==> src/rtl/cla64_arbiter.sv <==
// Two-requester round-robin sequencer sharing one 64-bit carry-lookahead adder.
// Optional signed-overflow output: define CLA_ARB_OVF_EN to add resp_ovf.

// Three-level 4-bit-group carry-lookahead adder with group generate/propagate outputs.
module CLA_64bit (
  input  logic [63:0] a,
  input  logic [63:0] b,
  input  logic        cin,
  output logic [63:0] sum,
  output logic        cout,
  output logic        gg,
  output logic        gp
);

  function automatic logic [1:0] grp_gp(input logic [3:0] g, input logic [3:0] p);
    logic [1:0] r;
    r[1] = g[3] | (p[3] & g[2]) | (p[3] & p[2] & g[1]) | (p[3] & p[2] & p[1] & g[0]);
    r[0] = &p;
    return r;
  endfunction

  function automatic logic [3:0] grp_carry(input logic [3:0] g, input logic [3:0] p,
                                           input logic c0);
    logic [3:0] c;
    c[0] = c0;
    c[1] = g[0] | (p[0] & c0);
    c[2] = g[1] | (p[1] & g[0]) | (p[1] & p[0] & c0);
    c[3] = g[2] | (p[2] & g[1]) | (p[2] & p[1] & g[0]) | (p[2] & p[1] & p[0] & c0);
    return c;
  endfunction

  logic [63:0] bit_g, bit_p, bit_c;
  logic [15:0] l1_g, l1_p, l1_c;
  logic [3:0]  l2_g, l2_p, l2_c;

  always_comb begin
    // NOTE: every variable gets a default first so no path through this block infers a latch.
    bit_c = '0;
    l1_g  = '0;
    l1_p  = '0;
    l1_c  = '0;
    bit_g = a & b;
    bit_p = a ^ b;

    // Generate/propagate flow upward: bits -> 4-bit groups -> 16-bit blocks -> whole word.
    for (int j = 0; j < 16; j++) begin
      {l1_g[j], l1_p[j]} = grp_gp(bit_g[4*j +: 4], bit_p[4*j +: 4]);
    end
    for (int k = 0; k < 4; k++) begin
      {l2_g[k], l2_p[k]} = grp_gp(l1_g[4*k +: 4], l1_p[4*k +: 4]);
    end
    {gg, gp} = grp_gp(l2_g, l2_p);

    // Carries flow back down from cin without any rippling between groups.
    l2_c = grp_carry(l2_g, l2_p, cin);
    for (int k = 0; k < 4; k++) begin
      l1_c[4*k +: 4] = grp_carry(l1_g[4*k +: 4], l1_p[4*k +: 4], l2_c[k]);
    end
    for (int j = 0; j < 16; j++) begin
      bit_c[4*j +: 4] = grp_carry(bit_g[4*j +: 4], bit_p[4*j +: 4], l1_c[j]);
    end

    sum  = bit_p ^ bit_c;
    cout = gg | (gp & cin);
  end

endmodule

module cla64_arbiter #(
  parameter int MAX_BEATS = 4
) (
  input  logic        clk,
  input  logic        rst,
  input  logic [1:0]  req_valid,
  output logic [1:0]  req_ready,
  input  logic [63:0] req_a0,
  input  logic [63:0] req_b0,
  input  logic [63:0] req_a1,
  input  logic [63:0] req_b1,
  input  logic [1:0]  req_sub,
  input  logic [1:0]  req_last,
  output logic        resp_valid,
  output logic        resp_id,
  output logic [63:0] resp_sum,
  output logic        resp_cout,
  output logic        resp_err
`ifdef CLA_ARB_OVF_EN
  ,
  output logic        resp_ovf
`endif
);

  localparam int CW = $clog2(MAX_BEATS + 1);

  typedef enum logic [1:0] {
    IDLE  = 2'd0,
    LOCK0 = 2'd1,
    LOCK1 = 2'd2
  } state_t;

  state_t      state;
  logic        rr_last;
  logic        sub_q;
  logic        carry_q;
  logic [CW-1:0] beat_cnt;

  logic [1:0]  accept;
  logic        acc_any;
  logic        acc_id;
  logic        first_beat;
  logic        op_sub;
  logic        op_last;
  logic        op_cin;
  logic [63:0] op_a;
  logic [63:0] op_b;
  logic [63:0] op_b_eff;
  logic [CW-1:0] cnt_next;
  logic        abort;

  logic [63:0] add_sum;
  logic        add_cout;
  logic        add_gg;
  logic        add_gp;

  // Grant depends only on state, rr_last and valid; operands never reach req_ready.
  always_comb begin
    req_ready = 2'b00;
    if (!rst) begin
      case (state)
        IDLE: begin
          case (req_valid)
            2'b01:   req_ready = 2'b01;
            2'b10:   req_ready = 2'b10;
            2'b11:   req_ready = rr_last ? 2'b01 : 2'b10;
            default: req_ready = 2'b00;
          endcase
        end
        LOCK0:   req_ready = 2'b01;
        LOCK1:   req_ready = 2'b10;
        default: req_ready = 2'b00;
      endcase
    end
  end

  assign accept     = req_valid & req_ready;
  assign acc_any    = |accept;
  assign acc_id     = accept[1];
  assign first_beat = (state == IDLE);

  always_comb begin
    op_a     = acc_id ? req_a1 : req_a0;
    op_b     = acc_id ? req_b1 : req_b0;
    op_last  = req_last[acc_id];
    // The first beat of an operation takes its mode straight from the requester.
    op_sub   = first_beat ? req_sub[acc_id] : sub_q;
    op_cin   = first_beat ? op_sub : carry_q;
    op_b_eff = op_sub ? ~op_b : op_b;
    cnt_next = first_beat ? CW'(1) : beat_cnt + CW'(1);
    abort    = !op_last && (cnt_next == CW'(MAX_BEATS));
  end

  CLA_64bit u_cla (
    .a    (op_a),
    .b    (op_b_eff),
    .cin  (op_cin),
    .sum  (add_sum),
    .cout (add_cout),
    .gg   (add_gg),
    .gp   (add_gp)
  );

  always_ff @(posedge clk or posedge rst) begin
    if (rst) begin
      state      <= IDLE;
      rr_last    <= 1'b1;
      sub_q      <= 1'b0;
      carry_q    <= 1'b0;
      beat_cnt   <= '0;
      resp_valid <= 1'b0;
      resp_id    <= 1'b0;
      resp_sum   <= '0;
      resp_cout  <= 1'b0;
      resp_err   <= 1'b0;
    end else begin
      // NOTE: non-blocking assignments so every register updates from pre-edge values.
      resp_valid <= acc_any;
      if (acc_any) begin
        resp_id   <= acc_id;
        resp_sum  <= add_sum;
        resp_cout <= add_cout;
        resp_err  <= abort;
        carry_q   <= add_cout;
        beat_cnt  <= cnt_next;
        if (first_beat) begin
          sub_q   <= op_sub;
          rr_last <= acc_id;
          if (!op_last) begin
            state <= acc_id ? LOCK1 : LOCK0;
          end
        end else if (op_last || abort) begin
          state <= IDLE;
        end
      end
    end
  end

`ifdef CLA_ARB_OVF_EN
  // Signed overflow: operands agree in sign but the result does not.
  always_ff @(posedge clk or posedge rst) begin
    if (rst) begin
      resp_ovf <= 1'b0;
    end else if (acc_any) begin
      resp_ovf <= (op_a[63] == op_b_eff[63]) && (add_sum[63] != op_a[63]);
    end
  end
`endif

endmodule

==> config.mk <==
export PLATFORM = ihp-sg13g2
export DESIGN_NAME = cla64_arbiter
export DESIGN_NICKNAME = d
export VERILOG_FILES = /design/src/rtl/cla64_arbiter.sv
export SDC_FILE = /design/constraint.sdc
export NUM_CORES = 1
export LEC_CHECK = 0
export BUFFER_PORTS_ARGS = -buffer_cell sg13g2_buf_2
export CAP_MARGIN = 20
export CORE_AREA = 20 20 212 215
export CTS_BUF_LIST = sg13g2_buf_16
export DETAILED_ROUTE_END_ITERATION = 10
export DIE_AREA = 0 0 232 235
export PLACE_DENSITY_LB_ADDON = 0.25
export SYNTH_ARGS = -nofsm -noshare
export SYNTH_HDL_FRONTEND = slang
export SYNTH_SLANG_ARGS = --single-unit
==> constraint.sdc <==
create_clock -name clk -period 3.8 [get_ports clk]
set_input_delay 0.57 -clock clk [delete_from_list [all_inputs] [get_ports clk]]
set_output_delay 0.57 -clock clk [all_outputs]
set_load 0.02 [all_outputs]
==> ihp-sg13g2_excerpts/config.mk <==
# Some lines of ihp-sg13g2/config.mk
# The design's config.mk overrides what is set with ?=.
export DONT_USE_CELLS += \
sg13g2_lgcp_1 \
sg13g2_sighold \
sg13g2_slgcp_1 \
sg13g2_dfrbp_2
export IO_PLACER_V ?= Metal2
export IO_PLACER_H ?= Metal3
export MIN_ROUTING_LAYER    ?= Metal2
export MAX_ROUTING_LAYER    ?= Metal5
==> ihp-sg13g2_excerpts/tech.lef <==
# Some lines of ihp-sg13g2/lef/sg13g2_tech.lef
LAYER Metal1
  TYPE ROUTING ;
  DIRECTION HORIZONTAL ;
  PITCH 0.42 ;
  WIDTH 0.16 ;
END Metal1
LAYER Metal2
  TYPE ROUTING ;
  DIRECTION VERTICAL ;
  PITCH 0.48 ;
  WIDTH 0.20 ;
END Metal2
LAYER Metal3
  TYPE ROUTING ;
  DIRECTION HORIZONTAL ;
  PITCH 0.42 ;
  WIDTH 0.20 ;
END Metal3
LAYER Metal4
  TYPE ROUTING ;
  DIRECTION VERTICAL ;
  PITCH 0.48 ;
  WIDTH 0.20 ;
END Metal4
LAYER Metal5
  TYPE ROUTING ;
  DIRECTION HORIZONTAL ;
  PITCH 0.42 ;
  WIDTH 0.20 ;
END Metal5
# Some lines of ihp-sg13g2/lef/sg13g2_stdcell.lef
SITE CoreSite
  CLASS CORE ;
  SIZE 0.48 BY 3.78 ;
END CoreSite
==> ihp-sg13g2_excerpts/setRC.tcl <==
# Some lines of ihp-sg13g2/setRC.tcl
# Resistance in kohm and capacitance in pF, per um of wire. Final timing uses extracted values instead.
set_layer_rc -layer Metal2 -resistance 2.53519E-03 -capacitance 1.69121E-04
set_layer_rc -layer Metal3 -resistance 1.54329E-03 -capacitance 1.82832E-04
set_layer_rc -layer Metal4 -resistance 6.31424E-04 -capacitance 1.66454E-04
set_layer_rc -layer Metal5 -resistance 6.84051E-04 -capacitance 8.57431E-05
set_wire_rc -signal -resistance 2.07259E-03 -capacitance 1.73072E-04
set_wire_rc -clock -resistance 2.48603E-03 -capacitance 1.44812E-04
==> ihp-sg13g2_excerpts/cells.lib <==
/* An excerpt, not the whole library; the values are those that the flow read. Cells: for some kinds
   of gate, the type with the most total area after synthesis (run 1). Some cells of the worst setup
   path after layout (run 1) are included. Some of that path's arcs have their delay table, with
   only the index points near the path's slews and loads. Other cells, attributes and tables are
   omitted. */
/* ihp-sg13g2/lib/sg13g2_stdcell_typ_1p20V_25C.lib */
library (sg13g2_stdcell_typ_1p20V_25C) {
  delay_model : table_lookup;
  capacitive_load_unit (1,pf);
  leakage_power_unit : "1pW";
  time_unit : "1ns";
  voltage_unit : "1V";
  input_threshold_pct_fall : 50;
  input_threshold_pct_rise : 50;
  nom_temperature : 25;
  nom_voltage : 1.2;
  output_threshold_pct_fall : 50;
  output_threshold_pct_rise : 50;
  slew_lower_threshold_pct_fall : 20;
  slew_lower_threshold_pct_rise : 20;
  slew_upper_threshold_pct_fall : 80;
  slew_upper_threshold_pct_rise : 80;
  operating_conditions (sg13g2_stdcell_typ_1p20V_25C) {
    process : 1;
    temperature : 25;
    voltage : 1.2;
  }
  lu_table_template (TIMING_DELAY_7x7ds1) {
    variable_1 : input_net_transition;
    variable_2 : total_output_net_capacitance;
  }
  cell (sg13g2_a21oi_2) {
    area : 14.5152;
    pin (Y) {
      direction : "output";
      function : "!((A1*A2)+B1)";
      max_capacitance : 0.6;
      timing () {
        related_pin : "A1";
        timing_sense : negative_unate;
        timing_type : combinational;
        cell_rise (TIMING_DELAY_7x7ds1) {
          index_1 ("0.0186, 0.0966");
          index_2 ("0.001, 0.0468");
          values ( \
            "0.0426892, 0.17852", \
            "0.0672979, 0.210893" \
          );
        }
      }
    }
    pin (A1) {
      direction : "input";
      capacitance : 0.00581304;
    }
    pin (A2) {
      direction : "input";
      capacitance : 0.00608028;
    }
    pin (B1) {
      direction : "input";
      capacitance : 0.00564011;
    }
  }
  cell (sg13g2_buf_2) {
    area : 9.072;
    pin (X) {
      direction : "output";
      function : "A";
      max_capacitance : 0.6;
      timing () {
        related_pin : "A";
        timing_sense : positive_unate;
        timing_type : combinational;
        cell_fall (TIMING_DELAY_7x7ds1) {
          index_1 ("0.0186, 0.0966, 0.174");
          index_2 ("0.001, 0.0468");
          values ( \
            "0.0610477, 0.122568", \
            "0.0973287, 0.160149", \
            "0.121182, 0.185907" \
          );
        }
      }
    }
    pin (A) {
      direction : "input";
      capacitance : 0.00261926;
    }
  }
  cell (sg13g2_dfrbpq_1) {
    area : 48.9888;
    cell_leakage_power : 510.516;
    pin (Q) {
      direction : "output";
      function : "IQ";
      max_capacitance : 0.3;
    }
    pin (CLK) {
      direction : "input";
      capacitance : 0.00276968;
    }
    pin (D) {
      direction : "input";
      capacitance : 0.00141962;
    }
    pin (RESET_B) {
      direction : "input";
      capacitance : 0.00508666;
    }
    ff (IQ,IQN) {
      clear : "RESET_B'";
      clocked_on : "CLK";
      next_state : "D";
    }
  }
  cell (sg13g2_mux2_1) {
    area : 18.144;
    cell_leakage_power : 246.339;
    pin (X) {
      direction : "output";
      function : "(!S*A0)+(S*A1)";
      max_capacitance : 0.3;
    }
    pin (A0) {
      direction : "input";
      capacitance : 0.00278055;
    }
    pin (A1) {
      direction : "input";
      capacitance : 0.00288461;
    }
    pin (S) {
      direction : "input";
      capacitance : 0.00505031;
    }
  }
  cell (sg13g2_nand2b_2) {
    area : 14.5152;
    pin (Y) {
      direction : "output";
      function : "!(!A_N*B)";
      max_capacitance : 0.6;
      timing () {
        related_pin : "A_N";
        timing_sense : positive_unate;
        timing_type : combinational;
        cell_fall (TIMING_DELAY_7x7ds1) {
          index_1 ("0.0186, 0.0966");
          index_2 ("0.001, 0.0468");
          values ( \
            "0.0842136, 0.188233", \
            "0.122387, 0.226631" \
          );
        }
      }
    }
    pin (A_N) {
      direction : "input";
      capacitance : 0.00219968;
    }
    pin (B) {
      direction : "input";
      capacitance : 0.00561566;
    }
  }
  cell (sg13g2_nor4_2) {
    area : 21.7728;
    pin (Y) {
      direction : "output";
      function : "!(A+B+C+D)";
      max_capacitance : 0.6;
      timing () {
        related_pin : "A";
        timing_sense : negative_unate;
        timing_type : combinational;
        cell_fall (TIMING_DELAY_7x7ds1) {
          index_1 ("0.174, 0.3294");
          index_2 ("0.001, 0.0468");
          values ( \
            "0.0820734, 0.169756", \
            "0.110979, 0.227688" \
          );
        }
      }
    }
    pin (A) {
      direction : "input";
      capacitance : 0.00575888;
    }
    pin (B) {
      direction : "input";
      capacitance : 0.00571716;
    }
    pin (C) {
      direction : "input";
      capacitance : 0.00567206;
    }
    pin (D) {
      direction : "input";
      capacitance : 0.00553397;
    }
  }
  cell (sg13g2_or4_2) {
    area : 16.3296;
    pin (X) {
      direction : "output";
      function : "(A+B+C+D)";
      max_capacitance : 0.6;
      timing () {
        related_pin : "A";
        timing_sense : positive_unate;
        timing_type : combinational;
        cell_fall (TIMING_DELAY_7x7ds1) {
          index_1 ("0.0966, 0.174");
          index_2 ("0.001, 0.0468");
          values ( \
            "0.257882, 0.363022", \
            "0.277402, 0.382876" \
          );
        }
      }
    }
    pin (A) {
      direction : "input";
      capacitance : 0.00256792;
    }
    pin (B) {
      direction : "input";
      capacitance : 0.00249513;
    }
    pin (C) {
      direction : "input";
      capacitance : 0.0024635;
    }
    pin (D) {
      direction : "input";
      capacitance : 0.00237806;
    }
  }
  cell (sg13g2_xnor2_1) {
    area : 14.5152;
    cell_leakage_power : 194.767;
    pin (Y) {
      direction : "output";
      function : "!(A^B)";
      max_capacitance : 0.3;
    }
    pin (A) {
      direction : "input";
      capacitance : 0.00562179;
    }
    pin (B) {
      direction : "input";
      capacitance : 0.00508831;
    }
  }
}
# [Word level (Yosys, flattened, before mapping)]
# Cells that the tools add are included.
[totals] output_inout_bits=70 input_bits=264 ff_bits=75
[classes] order_cmp=1 muxes=18 n_eq_ne=7 bitwise=490 n_reduce_logical=29 add_sub_neg=1
[ops] op="$and A1 B1 Y1" count=295
[ops] op="$mux W64" count=3
[ops] op="$or A1 B1 Y1" count=190
[ops] op="$xor A64 B64 Y64" count=2
[ops] op="$and A64 B64 Y64" count=1
[ops] op="$not A64 Y64" count=1
[ops] op="$reduce_and A16 Y1" count=4
[ops] op="$reduce_and A4 Y1" count=16
[ops] op="$reduce_and A64 Y1" count=1
[ops] op="$mux W2" count=6
[ops] op="$pmux W2 S3" count=2
[ops] op="$eq A2 B2 Y1 const B" count=3
[ops] op="$mux W1" count=6
[ops] op="$eq A2 B1 Y1 const B" count=2
[ops] op="$add A3 B1 Y3 const B" count=1
[ops] op="$eq A3 B3 Y1 const B" count=1
[ops] op="$mux W3" count=1
[ops] op="$reduce_and A3 Y1" count=1
[ops] op="$and A2 B2 Y2" count=1
[ops] op="$logic_not A2 Y1" count=1
[ops] op="$lt A1 B2 Y1 const B" count=1
[ops] op="$ne A2 B2 Y1 const B" count=1
[ops] op="$reduce_and A2 Y1" count=1
[ops] op="$reduce_bool A2 Y1" count=1
[ops] op="other kinds (4)" count=4

# [Depth between registers and ports, before layout]
# Gate-level depths: netlist (run 1).
[logic_depth] word_depth=27 depth_mapped=26 depth_no_buf=17

# [Modules after synthesis]
# From an unflattened synthesis (run 1), not the netlist that was laid out.
[unflattened] hier_cells=1130 area_unflattened_um2=16917.0
[modules_own_cells] mod="cla64_arbiter" area_each_um2=9521.8 cells_per_inst=424 instances=1
[modules_own_cells] mod="CLA_64bit" area_each_um2=7395.2 cells_per_inst=706 instances=1

# [Worst setup path before layout (run 1)]
# Ideal clock, no wire load.
[synth_timing] path_kind="input -> register" startpoint="input port rst" endpoint="register resp_sum[63]" setup_slack_ps=531 setup_ps=129 arrival_ps=3140 required_ps=3671 cell_stages=23 path_cell_list="nand2b_2 -> or2_1 -> buf_2 -> nor2_1 -> buf_4 -> mux2_1 -> buf_2 -> o21ai_1 -> a22oi_1 -> buf_2 -> nor2_1 -> a221oi_1 -> or2_1 -> buf_1 -> a21o_1 -> o21ai_1 -> buf_4 -> a221oi_1 -> or4_2 -> a21oi_2 -> o21ai_1 -> nor4_1 -> nor4_2"
[synth_via] elab_chain_len=24 word_cells_on_any_way=197
[synth_lines] element="start, declared" line="73" source="input logic rst,"
[synth_lines] element="$mux W2 *" line="128" source="if (!rst) begin"
[synth_lines] element="$and A2 B2 Y2 *" line="145" source="assign accept = req_valid & req_ready;"
[synth_lines] element="$mux W1 (not written as such) (2 in series)" line="155" source="op_sub = first_beat ? req_sub[acc_id] : sub_q;"
[synth_lines] element="$mux W1" line="155"
[synth_lines] element="$mux W64" line="157" source="op_b_eff = op_sub ? ~op_b : op_b;"
[synth_lines] element="$xor A64 B64 Y64 or $and A64 B64 Y64 (tied branches)" line="43, 42"
[synth_lines] element="$and A1 B1 Y1" line="17" source="r[1] = g[3] | (p[3] & g[2]) | (p[3] & p[2] & g[1]) | (p[3] & p[2] & p[1] & g[0]);"
[synth_lines] element="$or A1 B1 Y1 or $and A1 B1 Y1 (tied branches) (2 in series)" line="17"
[synth_lines] element="[2 not listed]"
[synth_lines] element="$or A1 B1 Y1 (3 in series)" line="17"
[synth_lines] element="$and A1 B1 Y1" line="28" source="c[3] = g[2] | (p[2] & g[1]) | (p[2] & p[1] & g[0]) | (p[2] & p[1] & p[0] & c0);"
[synth_lines] element="$or A1 B1 Y1 (3 in series)" line="28"
[synth_lines] element="$and A1 B1 Y1" line="28"
[synth_lines] element="$or A1 B1 Y1" line="28"
[synth_lines] element="$and A1 B1 Y1" line="28"
[synth_lines] element="$or A1 B1 Y1" line="28"
[synth_lines] element="$xor A64 B64 Y64" line="63" source="sum = bit_p ^ bit_c;"
[synth_lines] element="end signal, assigned" line="189" source="resp_sum <= add_sum;"
[synth_lines] element="end, declared" line="84" source="output logic [63:0] resp_sum,"
# Mark *: on every way between the ends. The rest lies on a longest branch, timed or not. The select of a mux whose other input is x is not followed.
# A chain may end at the register's enable or synchronous reset.

# [Worst setup path in the final report (run 1)]
# Same ends and word-level chain as after synthesis.

# [Use of the excerpt's cells after synthesis (run 1)]
[synth_cells_by_type] cell_type="dfrbpq_1" count=75 area_um2=3674.2
[synth_cells_by_type] cell_type="xnor2_1" count=191 area_um2=2772.4
[synth_cells_by_type] cell_type="mux2_1" count=77 area_um2=1397.1
[synth_cells_by_type] cell_type="buf_2" count=35 area_um2=317.5
[synth_cells_by_type] cell_type="nor4_2" count=6 area_um2=130.6
[synth_cells_by_type] cell_type="a21oi_2" count=4 area_um2=58.1
[synth_cells_by_type] cell_type="nand2b_2" count=2 area_um2=29.0
[synth_cells_by_type] cell_type="or4_2" count=1 area_um2=16.3
[synth_cells_by_type] cell_type="other types (31)" count=1280 area_um2=12285.5
[synth_cells_by_type] cell_type="total" count=1671 area_um2=20680.8

# [Slew, load and delay along the final worst setup path (run 1)]
# Extracted parasitics: loads include the wires, and delays are computed at the effective capacitance, not at the whole load.
[layout_path_start] path_kind="input -> register" input_arrival_ns=0.5700
[layout_path_arcs] cell_type="buf_2" arc="A -> X" edges="fall -> fall" wire_delay_in_ns=0.0001 in_slew_ns=0.0001 load_pF=0.0175 arc_delay_ns=0.0743 out_arrival_ns=0.6444
[layout_path_arcs] cell_type="nand2b_2" arc="A_N -> Y" edges="fall -> fall" wire_delay_in_ns=0.0003 in_slew_ns=0.0381 load_pF=0.0369 arc_delay_ns=0.1746 out_arrival_ns=0.8194
[layout_path_arcs] cell_type="or2_1" arc="B -> X" edges="fall -> fall" wire_delay_in_ns=0.0013 in_slew_ns=0.1225 load_pF=0.0200 arc_delay_ns=0.1814 out_arrival_ns=1.0021
[layout_path_arcs] cell_type="buf_1" arc="A -> X" edges="fall -> fall" wire_delay_in_ns=0.0002 in_slew_ns=0.0799 load_pF=0.0523 arc_delay_ns=0.1980 out_arrival_ns=1.2003
[layout_path_arcs] cell_type="buf_1" arc="A -> X" edges="fall -> fall" wire_delay_in_ns=0.0020 in_slew_ns=0.1664 load_pF=0.0421 arc_delay_ns=0.2026 out_arrival_ns=1.4049
[layout_path_arcs] cell_type="o21ai_1" arc="A2 -> Y" edges="fall -> rise" wire_delay_in_ns=0.0015 in_slew_ns=0.1362 load_pF=0.0076 arc_delay_ns=0.1492 out_arrival_ns=1.5557
[layout_path_arcs] cell_type="nand2_1" arc="B -> Y" edges="rise -> fall" wire_delay_in_ns=0.0000 in_slew_ns=0.1214 load_pF=0.0308 arc_delay_ns=0.2056 out_arrival_ns=1.7613
[layout_path_arcs] cell_type="nand4_1" arc="D -> Y" edges="fall -> rise" wire_delay_in_ns=0.0005 in_slew_ns=0.1852 load_pF=0.0046 arc_delay_ns=0.1048 out_arrival_ns=1.8666
[layout_path_arcs] cell_type="a22oi_1" arc="A2 -> Y" edges="rise -> fall" wire_delay_in_ns=0.0000 in_slew_ns=0.0738 load_pF=0.0092 arc_delay_ns=0.1062 out_arrival_ns=1.9728
[layout_path_arcs] cell_type="nor4_2" arc="A -> Y" edges="fall -> rise" wire_delay_in_ns=0.0001 in_slew_ns=0.1100 load_pF=0.0129 arc_delay_ns=0.2110 out_arrival_ns=2.1839
[layout_path_arcs] cell_type="nor2_1" arc="B -> Y" edges="rise -> fall" wire_delay_in_ns=0.0002 in_slew_ns=0.1666 load_pF=0.0042 arc_delay_ns=0.0673 out_arrival_ns=2.2514
[layout_path_arcs] cell_type="a221oi_1" arc="C1 -> Y" edges="fall -> rise" wire_delay_in_ns=0.0000 in_slew_ns=0.0459 load_pF=0.0199 arc_delay_ns=0.2129 out_arrival_ns=2.4643
[layout_path_arcs] cell_type="nand3b_1" arc="C -> Y" edges="rise -> fall" wire_delay_in_ns=0.0006 in_slew_ns=0.3064 load_pF=0.0048 arc_delay_ns=0.1508 out_arrival_ns=2.6157
[layout_path_arcs] cell_type="o21ai_1" arc="A2 -> Y" edges="fall -> rise" wire_delay_in_ns=0.0000 in_slew_ns=0.0894 load_pF=0.0176 arc_delay_ns=0.2062 out_arrival_ns=2.8219
[layout_path_arcs] cell_type="a221oi_1" arc="A1 -> Y" edges="rise -> fall" wire_delay_in_ns=0.0003 in_slew_ns=0.2044 load_pF=0.0087 arc_delay_ns=0.1617 out_arrival_ns=2.9839
[layout_path_arcs] cell_type="or4_2" arc="A -> X" edges="fall -> fall" wire_delay_in_ns=0.0001 in_slew_ns=0.1246 load_pF=0.0119 arc_delay_ns=0.2900 out_arrival_ns=3.2740
[layout_path_arcs] cell_type="a21oi_2" arc="A1 -> Y" edges="fall -> rise" wire_delay_in_ns=0.0001 in_slew_ns=0.0654 load_pF=0.0205 arc_delay_ns=0.1172 out_arrival_ns=3.3913
[layout_path_arcs] cell_type="o21ai_1" arc="A2 -> Y" edges="rise -> fall" wire_delay_in_ns=0.0003 in_slew_ns=0.1097 load_pF=0.0165 arc_delay_ns=0.1400 out_arrival_ns=3.5316
[layout_path_arcs] cell_type="nor4_1" arc="C -> Y" edges="fall -> rise" wire_delay_in_ns=0.0002 in_slew_ns=0.1190 load_pF=0.0072 arc_delay_ns=0.2018 out_arrival_ns=3.7336
[layout_path_arcs] cell_type="nor4_2" arc="A -> Y" edges="rise -> fall" wire_delay_in_ns=0.0001 in_slew_ns=0.1869 load_pF=0.0016 arc_delay_ns=0.0857 out_arrival_ns=3.8194
[layout_path_end] arrival_ns=3.8194 required_ns=3.8914 setup_slack_ns=0.0721

==> impl_metrics.csv, run 1 <==
group,metric,value,unit
global_route,grt_first_pass_wirelength,88.24,mm
global_route,metal4_usage,0.003549,
cts,cts_root_buf,"buf_16",
die,fp.dieW,232,um
worst_setup_path,worstPathArrival,3.82,ns
cells_and_area,nNetsFinal,2286,
power_and_ir_drop,seqPwrFrac,0.223,
outcome,violations,"fanout limit",
power_and_ir_drop,ir_worst_vdd,9.643,mV
logic_synthesis,synth-main-ff-cell,"dfrbpq_1",
die,core_area,0.03620,sq mm
logic_synthesis,synth.distinct_cells,39,
global_route,grt_max_degree,17,
detailed_routing,vias,13070,
cells_and_area,drive_gt1_frac,0.2035,
logic_synthesis,yosysSeqAreaShare,0.1777,
timing,worst_pin_slew,0.4390,ns
timing,period_needed,3.728,ns
worst_setup_path,crit_type,"in -> reg",
timing,final_max_slew_viol_count,0,
outcome,status,"finished with violations",
die,nWellTaps,0,
power_and_ir_drop,p_int,4.441,mW
detailed_routing,routedWlPerCell,29.04,um
power_and_ir_drop,netSwitchingPower,3.451,mW
die,ios,334,
power_and_ir_drop,p_clk_frac,0.120,
die,start_util,0.5714,
timing,setup_viol_count_final,0,
global_route,grt_busiest_layer,"Metal2",
global_route,grt_pass1_vias,12840,
die,dieArea,0.05452,sq mm
timing,hold_viol,0,
cts,clock-sinks,75,
cts,cts_tree,"done",
logic_synthesis,yosysWarnings,1,
global_route,overflow,0,
detailed_routing,avgViaCountPerCell,6.456,
placement,gp_congestion,0.5955,
detailed_routing,drt_iter0_drc,977,
cells_and_area,syn_to_final_growth,16.97,%
power_and_ir_drop,p_leak,885.1,nW
logic_synthesis,ys_ff_latch,75,
logic_synthesis,avgSynthCellArea,12.38,sq um
detailed_routing,drc,0,
power_and_ir_drop,power_frac_comb,0.657,
timing,whs,0.2798,ns
cells_and_area,postLayoutCoreUtil,0.6683,
timing,finalClockSkew,0.01787,ns
die,die_h,235,um
timing,max_freq,268.2,MHz
placement,portBuffers,333,
power_and_ir_drop,switching_share,0.4372,
placement,hpwl,50.04,mm
worst_setup_path,end_kind,"flop",
die,core.rowCount,50,
timing,fin_crit_sh,0.9810,
worst_setup_path,cp-start-kind,"input port",
global_route,antenna_found_initial,0,
cells_and_area,diodes,0,
cts,insertion_delay,0.23,ns
global_route,grt.total_usage,0.1380,
timing,drv_fanout,1,
power_and_ir_drop,powerDensity,326.2,mW/mm^2
detailed_routing,ant_nets,0,
run,drv_cap,0,
worst_setup_path,path_max_fanout,8,
worst_setup_path,required,3.89,ns
global_route,grt_use_metal3,0.2284,
cells_and_area,n_fill_cell,1995,
global_route,gr-usage-metal2,0.3322,
logic_synthesis,synth_cells,1671,
cts,htreeDepth,4,
detailed_routing,drt_pass1_iterations,7,
cts,clkTransAtPathRegs,0.02,ns
timing,relSlewSlack,0.8249,
timing,rsz0062_at_grt,"no",
cts,clock_path_buffers,2,
detailed_routing,wl,58.81,mm
cts,numCtsBuffers,17,
logic_synthesis,syn-cell-area,0.02068,sq mm
hold_path,hold_class,"reg -> reg",
logic_synthesis,syn_nets,1935,
-- worst paths after layout --
path | from | endpoint | slack (ns) | cells past startpoint
setup / recovery | rst | resp_sum[63]$_DFFE_PP0P_ | 0.07 | 20
hold / removal | resp_sum[29]$_DFFE_PP0P_ | resp_sum[29]$_DFFE_PP0P_ | 0.28 | 2
setup reg to reg | state[0]$_DFFE_PP0P_ | resp_sum[63]$_DFFE_PP0P_ | 0.20 | 18
hold reg to reg | resp_sum[29]$_DFFE_PP0P_ | resp_sum[29]$_DFFE_PP0P_ | 0.28 | 2
max in group asynchronous | rst | resp_sum[1]$_DFFE_PP0P_ | 2.28 | 5
min in group asynchronous | rst | resp_sum[61]$_DFFE_PP0P_ | 0.68 | 2
-- per-layer routing --
metal | wire length (um) | vias to the layer above
Metal1 | - | 6506
Metal5 | 64 | -
Metal2 | 27920 | 6006
Metal4 | 3882 | 8
Metal3 | 26950 | 553
-- power groups by stage --
stage	clock (mW)	combinational, mW	sequential [mW]
6_report	0.947	5.19	1.76
3_5_place_dp	0	5.07	1.76
4_1_cts	0.958	5.11	1.76
2_1_floorplan	0	3.74	1.91
3_3_place_gp	0	4.96	1.76
5_1_grt	1.00	5.66	1.79
-- critical path, cell delays in order --
cell and delay (ns):
buf_2 0.07, nand2b_2 0.17, or2_1 0.18, buf_1 0.20, buf_1 0.20, o21ai_1 0.15, nand2_1 0.21, nand4_1 0.10
a22oi_1 0.11, nor4_2 0.21, nor2_1 0.07, a221oi_1 0.21, nand3b_1 0.15, o21ai_1 0.21, a221oi_1 0.16, or4_2 0.29
a21oi_2 0.12, o21ai_1 0.14, nor4_1 0.20, nor4_2 0.09
-- cells by family after synthesis --
| kind of cell | Yosys count | synth area share |
|---|---|---|
| DFF | 75 | 0.1777 |
| xor gates and xnor gates | 245 | 0.1720 |
| and+or+nand+nor | 615 | 0.2686 |
| buffers and inverters | 240 | 0.1056 |
| AOI/OAI and AO/OA | 417 | 0.2050 |
| muxes | 79 | 0.07124 |
-- flip-flops by register name, summed over array words and instances, names as in the netlist --
signal	cells
sub_q	1
carry_q	1
resp_valid	1
rr_last	1
resp_sum	64
resp_err	1
state	2
beat_cnt	3
resp_id	1
-- cell usage after synthesis (22+ instances only) --
master    instances  area (sq um)
buf_1           102         740.3
nand2_1         131         950.7
and2_1           45         408.2
a22oi_1          42         455.6
or2_1            22         199.6
nand3_1          63         571.5
dfrbpq_1         75          3674
buf_4            24         348.4
o21ai_1         153          1388
nor2b_1          30         272.2
inv_1            61         332.0
a221oi_1         42         609.6
nand4_1          37         402.8
nand2b_1         39         353.8
xor2_1           54         783.8
nor3_1           40         362.9
mux2_1           77          1397
nor2_1          122         885.4
buf_2            35         317.5
a21o_1           36         457.2
a21oi_1         140          1270
xnor2_1         191          2772
-- layout by cell type (no fill, tap or decap), types with 6 or more instances in the layout --
cell      Yosys  final
a21o_1       36     36
a21oi_1     140    140
a221oi_1     42     42
a22oi_1      42     42
and2_1       45     45
and3_1       17     17
and4_1        9      9
buf_1       102    137
buf_16        1     17
buf_2        35    360
buf_8        17     11
dfrbpq_1     75     75
inv_1        61     66
mux2_1       77     77
nand2_1     131    131
nand2b_1     39     39
nand3_1      63     63
nand3b_1     13     13
nand4_1      37     37
nor2_1      122    122
nor2b_1      30     30
nor3_1       40     40
nor4_1       15     15
nor4_2        6      6
o21ai_1     153    153
or2_1        22     22
or3_1         7      7
or4_1         8      8
xnor2_1     191    191
xor2_1       54     54
-- final cells by class --
| class | instances | area (sq um) | share of cell area |
|---|---|---|---|
| timing repair buffer | 511 | 4563 | 0.1886 |
| clock inverter | 5 | 27.22 | 0.001125 |
| clock buffer | 17 | 771.1 | 0.03188 |
| inverter | 61 | 332.0 | 0.01373 |
| sequential | 75 | 3674 | 0.1519 |
| multi-input combinational | 1356 | 14820 | 0.6128 |
-- per-stage QoR --
stage	TNS (ns)	area (sq um)	cells	power, mW	setup WS, ns
6_report	0	24190	2025	7.892	0.07208
5_1_grt	0	24190	2025	8.452	0.01215
3_5_place_dp	-0.03018	23350	1998	6.831	-0.03018
2_1_floorplan	0	20680	1671	5.642	0.5314
4_1_cts	0	24150	2020	7.827	0.1853
3_3_place_gp	0	23350	1998	6.716	0.09005
-- timing repair --
action | CTS | global route
endpoints found under the setup margin | 0 | 8
endpoints found under the hold margin | 0 | 0
hold buffers | 0 | 0
setup buffers | 0 | 5
resized for setup | 0 | 2
Power figures use the tool's default switching activity.
==> run 2: changes to the inputs <==
- PLACE_DENSITY: default -> 0.83
- PLACE_DENSITY_LB_ADDON: 0.25 -> default
==> run 2 against run 1 <==
  * The run still ends with fanout limit unresolved
  * Combinational power up 2%
  * Setup slack better by 0.030 ns
  * Critical path depth grew 3
  * Wire length is 3.0% higher
  * Maximum frequency increased by 0.82%
  * Cell count is 0.69% higher
  * Hold slack barely moved
  * Design area about the same
  * Register-to-register slack about the same
  * Die area unchanged
  * Critical path type unchanged
  * Largest cell class unchanged
  * Largest power group unchanged
==> impl_metrics.csv, run 2 (synthesis results as in run 1) <==
group,metric,value,unit
cts,numCtsBuffers,17,
die,die_h,235,um
worst_setup_path,crit_chain,"buf_2, nand2b_2, nor2_2, buf_2, buf_2, buf_1, nand3_1, a221oi_1, nand4_1, o21ai_1, nand4_1, buf_2, nor4_2, a21o_1, o21ai_1, buf_2, a221oi_1, or4_2, a21oi_2, o21ai_1, buf_2, o21ai_1, a221oi_1",
detailed_routing,routedWlPerCell,29.72,um
die,fp.dieW,232,um
global_route,antenna_found_initial,0,
detailed_routing,drc,0,
die,dieArea,0.05452,sq mm
global_route,grt_pass1_vias,12960,
timing,finalClockSkew,0.006780,ns
cts,cts_root_buf,"buf_16",
die,start_util,0.5714,
worst_setup_path,cp-start-kind,"input port",
detailed_routing,drt_iter0_drc,1034,
timing,relSlewSlack,0.8293,
detailed_routing,drt_pass1_iterations,5,
detailed_routing,ant_nets,0,
worst_setup_path,max_stage_delay,0.21,ns
cts,clkTransAtPathRegs,0.02,ns
cells_and_area,most-common-layout-cells,"buf_2 (369), xnor2_1 (191), o21ai_1 (153), buf_1 (149), a21oi_1 (140)",
timing,final_max_slew_viol_count,0,
placement,hpwl,50.85,mm
cells_and_area,nNetsFinal,2300,
cts,htreeDepth,4,
outcome,violations,"fanout limit",
cells_and_area,multi_input_area,0.01483,sq mm
cts,clock_path_buffers,2,
worst_setup_path,required,3.87,ns
timing,setup_viol_count_final,0,
die,core_area,0.03620,sq mm
hold_path,hold_class,"reg -> reg",
cells_and_area,syn_to_final_growth,17.08,%
timing,fin_ws,0.1024,ns
die,core.rowCount,50,
global_route,grt_first_pass_wirelength,89.39,mm
timing,hold_viol,0,
die,nWellTaps,0,
worst_setup_path,reg2reg_from,"state[0]$_DFFE_PP0P_",
worst_setup_path,crit_type,"in -> reg",
timing,fin_crit_sh,0.9730,
power_and_ir_drop,switching_share,0.4406,
cells_and_area,ff_latch_area,0.003674,sq mm
outcome,status,"finished with violations",
cts,insertion_delay,0.22,ns
cells_and_area,largest_register,"resp_sum",
power_and_ir_drop,seqPwrFrac,0.219,
placement,dpl_worst_slack,-0.1603,ns
cells_and_area,drive_gt1_frac,0.2035,
hold_path,hold_path.startpoint,"resp_sum[14]$_DFFE_PP0P_",
power_and_ir_drop,ir_worst_vdd,10.08,mV
cells_and_area,diodes,0,
placement,gp_congestion,0.6123,
worst_setup_path,crit_slowest_cell,"a221oi_1",
timing,whs,0.2802,ns
cts,clock-sinks,75,
detailed_routing,wl,60.59,mm
power_and_ir_drop,powerDensity,330.1,mW/mm^2
detailed_routing,avgViaCountPerCell,6.597,
cts,cts_tree,"done",
timing,worst_pin_slew,0.4281,ns
cells_and_area,largest_reg_flops,64,
worst_setup_path,worstPathArrival,3.77,ns
cells_and_area,final_common_cell,"buf_2",
power_and_ir_drop,netSwitchingPower,3.522,mW
cells_and_area,n_fill_cell,1894,
global_route,overflow,0,
worst_setup_path,crit_buf_inv,7,
detailed_routing,vias,13450,
die,ios,334,
power_and_ir_drop,p_int,4.471,mW
run,drv_cap,0,
power_and_ir_drop,power_frac_comb,0.662,
timing,max_freq,270.4,MHz
worst_setup_path,startpoint,"rst",
timing,drv_fanout,1,
placement,portBuffers,333,
worst_setup_path,critPathTopFamily,"compound AO/OA/AOI/OAI gates",
worst_setup_path,cp_common_cell,"buf_2",
worst_setup_path,path_max_fanout,7,
worst_setup_path,end_kind,"flop",
power_and_ir_drop,p_leak,900.9,nW
global_route,grt_max_degree,17,
global_route,grt.total_usage,0.1405,
cells_and_area,reg.largest.list,"resp_sum x64, beat_cnt x3, state x2",
power_and_ir_drop,p_clk_frac,0.118,
timing,period_needed,3.698,ns
## run 2: through the flow
| step | utilization | area, sq um | std cells | TNS [ns] | power [mW] |
|---|---|---|---|---|---|
| finish | 0.6690 | 24220 | 2039 | 0 | 7.994 |
| global route | 0.6690 | 24220 | 2039 | -0.1650 | 8.496 |
| CTS | 0.6632 | 24000 | 2017 | 0 | 7.832 |
| detailed placement | 0.6411 | 23210 | 1995 | -0.2516 | 6.833 |
| global placement | 0.6411 | 23210 | 1995 | 0 | 6.687 |
| floorplan | - | 20680 | 1671 | 0 | 5.642 |
## run 2: layout make-up
cell class | instances | area share
Clock inverter | 5 | 0.001124
Inverter | 61 | 0.01371
Sequential cell | 75 | 0.1517
Timing Repair Buffer | 525 | 0.1890
Clock buffer | 17 | 0.03184
Multi-Input combinational cell | 1356 | 0.6126
## run 2: timing repair
item,4_1_cts,5_1_grt
hold buffers,0,0
setup buffers,0,22
resized for setup,0,8
endpoints found under the hold margin,0,0
endpoints found under the setup margin,0,13
## run 2: final timing paths
check,end,slack (ns),cells past startpoint
min in group asynchronous,resp_id$_DFFE_PP0P_,0.76,2
worst min register to register,resp_sum[14]$_DFFE_PP0P_,0.28,2
worst min-delay path,resp_sum[14]$_DFFE_PP0P_,0.28,2
max in group asynchronous,resp_sum[2]$_DFFE_PP0P_,2.25,5
worst max-delay path,carry_q$_DFFE_PP0P_,0.10,23
worst max register to register,carry_q$_DFFE_PP0P_,0.21,21
## run 2: routing by layer
| metal | vias to the layer above | wire length, um | track usage | part of all wire |
|---|---|---|---|---|
| Metal4 | 8 | 4108 | 0.009195 | 0.068 |
| Metal2 | 6243 | 28270 | 0.3310 | 0.47 |
| Metal5 | - | 68 | 0 | 0.0011 |
| Metal3 | 650 | 28150 | 0.2337 | 0.46 |
| Metal1 | 6550 | - | - | - |
## run 2: power groups by stage
stage	logic [mW]	registers, mW	clock network [mW]
floorplan	3.74	1.91	0
global placement	4.94	1.75	0
detailed placement	5.08	1.76	0
CTS	5.13	1.75	0.955
global route	5.73	1.78	0.984
finish	5.29	1.75	0.947
## run 2: tightest hold or removal path, stage by stage (launching register included)
cell	delay [ns]
dfrbpq_1	0.17
nand2_1	0.04
o21ai_1	0.04
==> run 3: changes to the inputs <==
- ABC_AREA: default -> 1
- CORE_AREA: 20 20 212 215 -> 20 20 182 185
- DIE_AREA: 0 0 232 235 -> 0 0 202 205
- PLACE_DENSITY: 0.83 -> 0.82
==> run 3 against run 2 <==
  * The run ends with fanout limit, setup timing unresolved
  * Area after synthesis down 35%
  * Register-to-register slack worse by 1.6 ns
  * Sequential share of layout area up 2.7 points
  * Combinational power up 9.8%
  * Via count down 22%
  * Wire length down 23%
  * Critical path depth up 39
  * Critical path type unchanged
  * Critical endpoint is now resp_sum[59]$_DFFE_PP0P_
==> impl_metrics.csv, run 3 <==
group,metric,value,unit
timing,fin_ws,-1.616,ns
hold_path,hold_depth,2,
cts,numCtsBuffers,17,
logic_synthesis,yosysWarnings,1,
cts,cts_root_buf,"buf_16",
worst_setup_path,end_kind,"flop",
timing,hold_viol,0,
cts,clock_path_buffers,2,
cts,htreeDepth,4,
timing,max_freq,184.6,MHz
global_route,grt_max_degree,17,
power_and_ir_drop,switching_share,0.4126,
placement,portBuffers,333,
global_route,overflow,0,
cells_and_area,multi_input_area,0.008892,sq mm
global_route,antenna_found_initial,0,
power_and_ir_drop,power_frac_comb,0.688,
cts,clkTransAtPathRegs,0.03,ns
timing,fin_crit_sh,1.425,
cells_and_area,n_fill_cell,1110,
power_and_ir_drop,netSwitchingPower,3.486,mW
worst_setup_path,cp_common_cell,"nand2_2",
cells_and_area,syn_to_final_growth,52.92,%
die,nWellTaps,0,
power_and_ir_drop,ir_worst_vdd,6.894,mV
timing,period_needed,5.416,ns
die,ios,334,
timing,drv_fanout,1,
worst_setup_path,crit_slowest_cell,"nand3_1",
power_and_ir_drop,power.total,8.447,mW
power_and_ir_drop,p_int,4.961,mW
logic_synthesis,avgSynthCellArea,11.83,sq um
outcome,violations,"fanout limit, setup timing",
die,core_area,0.02568,sq mm
detailed_routing,drt_iter0_drc,826,
cells_and_area,diodes,0,
timing,fin_tns_setup,-28.84,ns
logic_synthesis,yosysMostFrequentCell,"nand2b_1",
detailed_routing,ant_nets,0,
logic_synthesis,synth_cells,1136,
timing,finalClockSkew,0.006331,ns
timing,rsz0062_at_grt,"yes",
global_route,grt.total_usage,0.1557,
detailed_routing,drt_pass1_iterations,7,
worst_setup_path,worstRegToRegCells,60,
power_and_ir_drop,seqPwrFrac,0.203,
logic_synthesis,synth.distinct_cells,29,
global_route,grt_pass1_vias,10730,
worst_setup_path,cp-start-kind,"input port",
worst_setup_path,path_max_fanout,8,
logic_synthesis,syn_nets,1400,
placement,dpl.cell_count,1724,
placement,hpwl,30.92,mm
power_and_ir_drop,powerDensity,411.1,mW/mm^2
power_and_ir_drop,p_clk_frac,0.109,
logic_synthesis,synth_area_leader_cell,"dfrbpq_1",
worst_setup_path,worstPathArrival,5.49,ns
cts,insertion_delay,0.21,ns
cells_and_area,final_cell_count_no_fill,1899,
cells_and_area,postLayoutCoreUtil,0.8001,
hold_path,hold_class,"reg -> reg",
power_and_ir_drop,p_leak,496.7,nW
logic_synthesis,syn-cell-area,0.01344,sq mm
worst_setup_path,crit_type,"in -> reg",
die,fp.dieW,202,um
placement,gp_congestion,0.6174,
run,drv_cap,0,
cells_and_area,nNetsFinal,2160,
global_route,grt_first_pass_wirelength,74.55,mm
cts,cts_tree,"done",
cts,clock-sinks,75,
timing,final_max_slew_viol_count,0,
die,die_h,205,um
die,core.rowCount,42,
detailed_routing,vias,10470,
cells_and_area,most-common-layout-cells,"buf_1 (416), buf_2 (361), nand2b_1 (169), o21ai_1 (150), nor2_1 (116)",
logic_synthesis,yosysSeqAreaShare,0.2734,
logic_synthesis,synth-main-ff-cell,"dfrbpq_1",
worst_setup_path,required,3.87,ns
logic_synthesis,synth_commonest_cells,"nand2b_1 (169), o21ai_1 (150), nand2_1 (124)",
cells_and_area,largest_register,"resp_sum",
die,start_util,0.5232,
cells_and_area,reg.largest.list,"resp_sum x64, beat_cnt x3, state x2",
logic_synthesis,yosysTopAreaCellShare,0.2734,
die,dieArea,0.04141,sq mm
detailed_routing,avgViaCountPerCell,5.512,
cells_and_area,drive_gt1_frac,0.2443,
logic_synthesis,ys_ff_latch,75,
cells_and_area,largest_reg_flops,64,
timing,relSlewSlack,0.8883,
timing,setup_viol_count_final,36,
timing,whs,0.2901,ns
logic_synthesis,synth_area_leaders,"dfrbpq_1 (27%), nand2b_1 (11%), xnor2_1 (11%), o21ai_1 (10%), nand2_1 (6.7%)",
cells_and_area,final_common_cell,"buf_1",
outcome,status,"finished with violations",
detailed_routing,routedWlPerCell,24.54,um
worst_setup_path,max_stage_delay,0.16,ns
detailed_routing,wl,46.60,mm
timing,worst_pin_slew,0.2801,ns
cells_and_area,ff_latch_area,0.003674,sq mm
detailed_routing,drc,0,
## run 3: stage by stage
| stage | setup WS [ns] | instance area, sq um |
|---|---|---|
| 6_report | -1.616 | 20550 |
| 5_1_grt | -1.974 | 20550 |
| 4_1_cts | -0.8669 | 21140 |
| 3_5_place_dp | -1.279 | 18300 |
| 3_3_place_gp | -0.9845 | 18300 |
| 2_1_floorplan | -0.7627 | 13700 |
## run 3: layout make-up
| class | instances | share of cell area |
|---|---|---|
| timing repair buffer | 793 | 0.3249 |
| clock buffer | 17 | 0.03753 |
| clock inverter | 5 | 0.001325 |
| sequential | 75 | 0.1788 |
| multi-input combinational | 919 | 0.4328 |
| inverter | 90 | 0.02472 |
## run 3: path summary, 6_finish.rpt
kind | startpoint | end | slack, ns
setup / recovery | req_valid[0] | resp_sum[59]$_DFFE_PP0P_ | -1.62
hold / removal | resp_sum[38]$_DFFE_PP0P_ | resp_sum[38]$_DFFE_PP0P_ | 0.29
setup reg to reg | rr_last$_DFFE_PP1P_ | resp_sum[59]$_DFFE_PP0P_ | -1.41
hold reg to reg | resp_sum[38]$_DFFE_PP0P_ | resp_sum[38]$_DFFE_PP0P_ | 0.29
max in group asynchronous | rst | resp_sum[40]$_DFFE_PP0P_ | 2.47
min in group asynchronous | rst | resp_sum[0]$_DFFE_PP0P_ | 0.83
## run 3: worst max-delay path: cells and delay by family
family | cells | cell delay (ns)
compound gates | 5 | 0.52
simple gates | 49 | 3.75
buf+inv | 8 | 0.64
## run 3: repair_timing
| item | in CTS | in global routing |
|---|---|---|
| pin swaps | 13 | 23 |
| gates cloned | 0 | 0 |
| hold buffers | 0 | 0 |
| setup buffers | 269 | 32 |
| setup endpoints to repair | 23 | 43 |
| resized for setup | 23 | 53 |
## run 3: cell families after synthesis
group,share of synthesized area
AND/OR/NAND/NOR,0.3332
AO/OA/AOI/OAI,0.1723
buffers and inverters,0.07251
XOR/XNOR,0.1458
flip-flops,0.2734
multiplexers,0.002701
## run 3: routing by layer
| metal | part of all wire | wire length [um] | vias to the layer above | track usage |
|---|---|---|---|---|
| Metal5 | 0.00049 | 23 | - | 0 |
| Metal4 | 0.12 | 5732 | 14 | 0.05143 |
| Metal3 | 0.37 | 17040 | 618 | 0.1975 |
| Metal2 | 0.51 | 23810 | 4621 | 0.4066 |
| Metal1 | - | - | 5215 | - |
## run 3: power groups by stage
| stage | clock, mW | sequential [mW] | combinational, mW |
|---|---|---|---|
| 5_1_grt | 0.956 | 1.74 | 6.50 |
| 3_5_place_dp | 0 | 1.71 | 4.51 |
| 6_report | 0.920 | 1.72 | 5.81 |
| 2_1_floorplan | 0 | 1.89 | 2.86 |
| 4_1_cts | 0.916 | 1.71 | 5.60 |
| 3_3_place_gp | 0 | 1.71 | 4.36 |
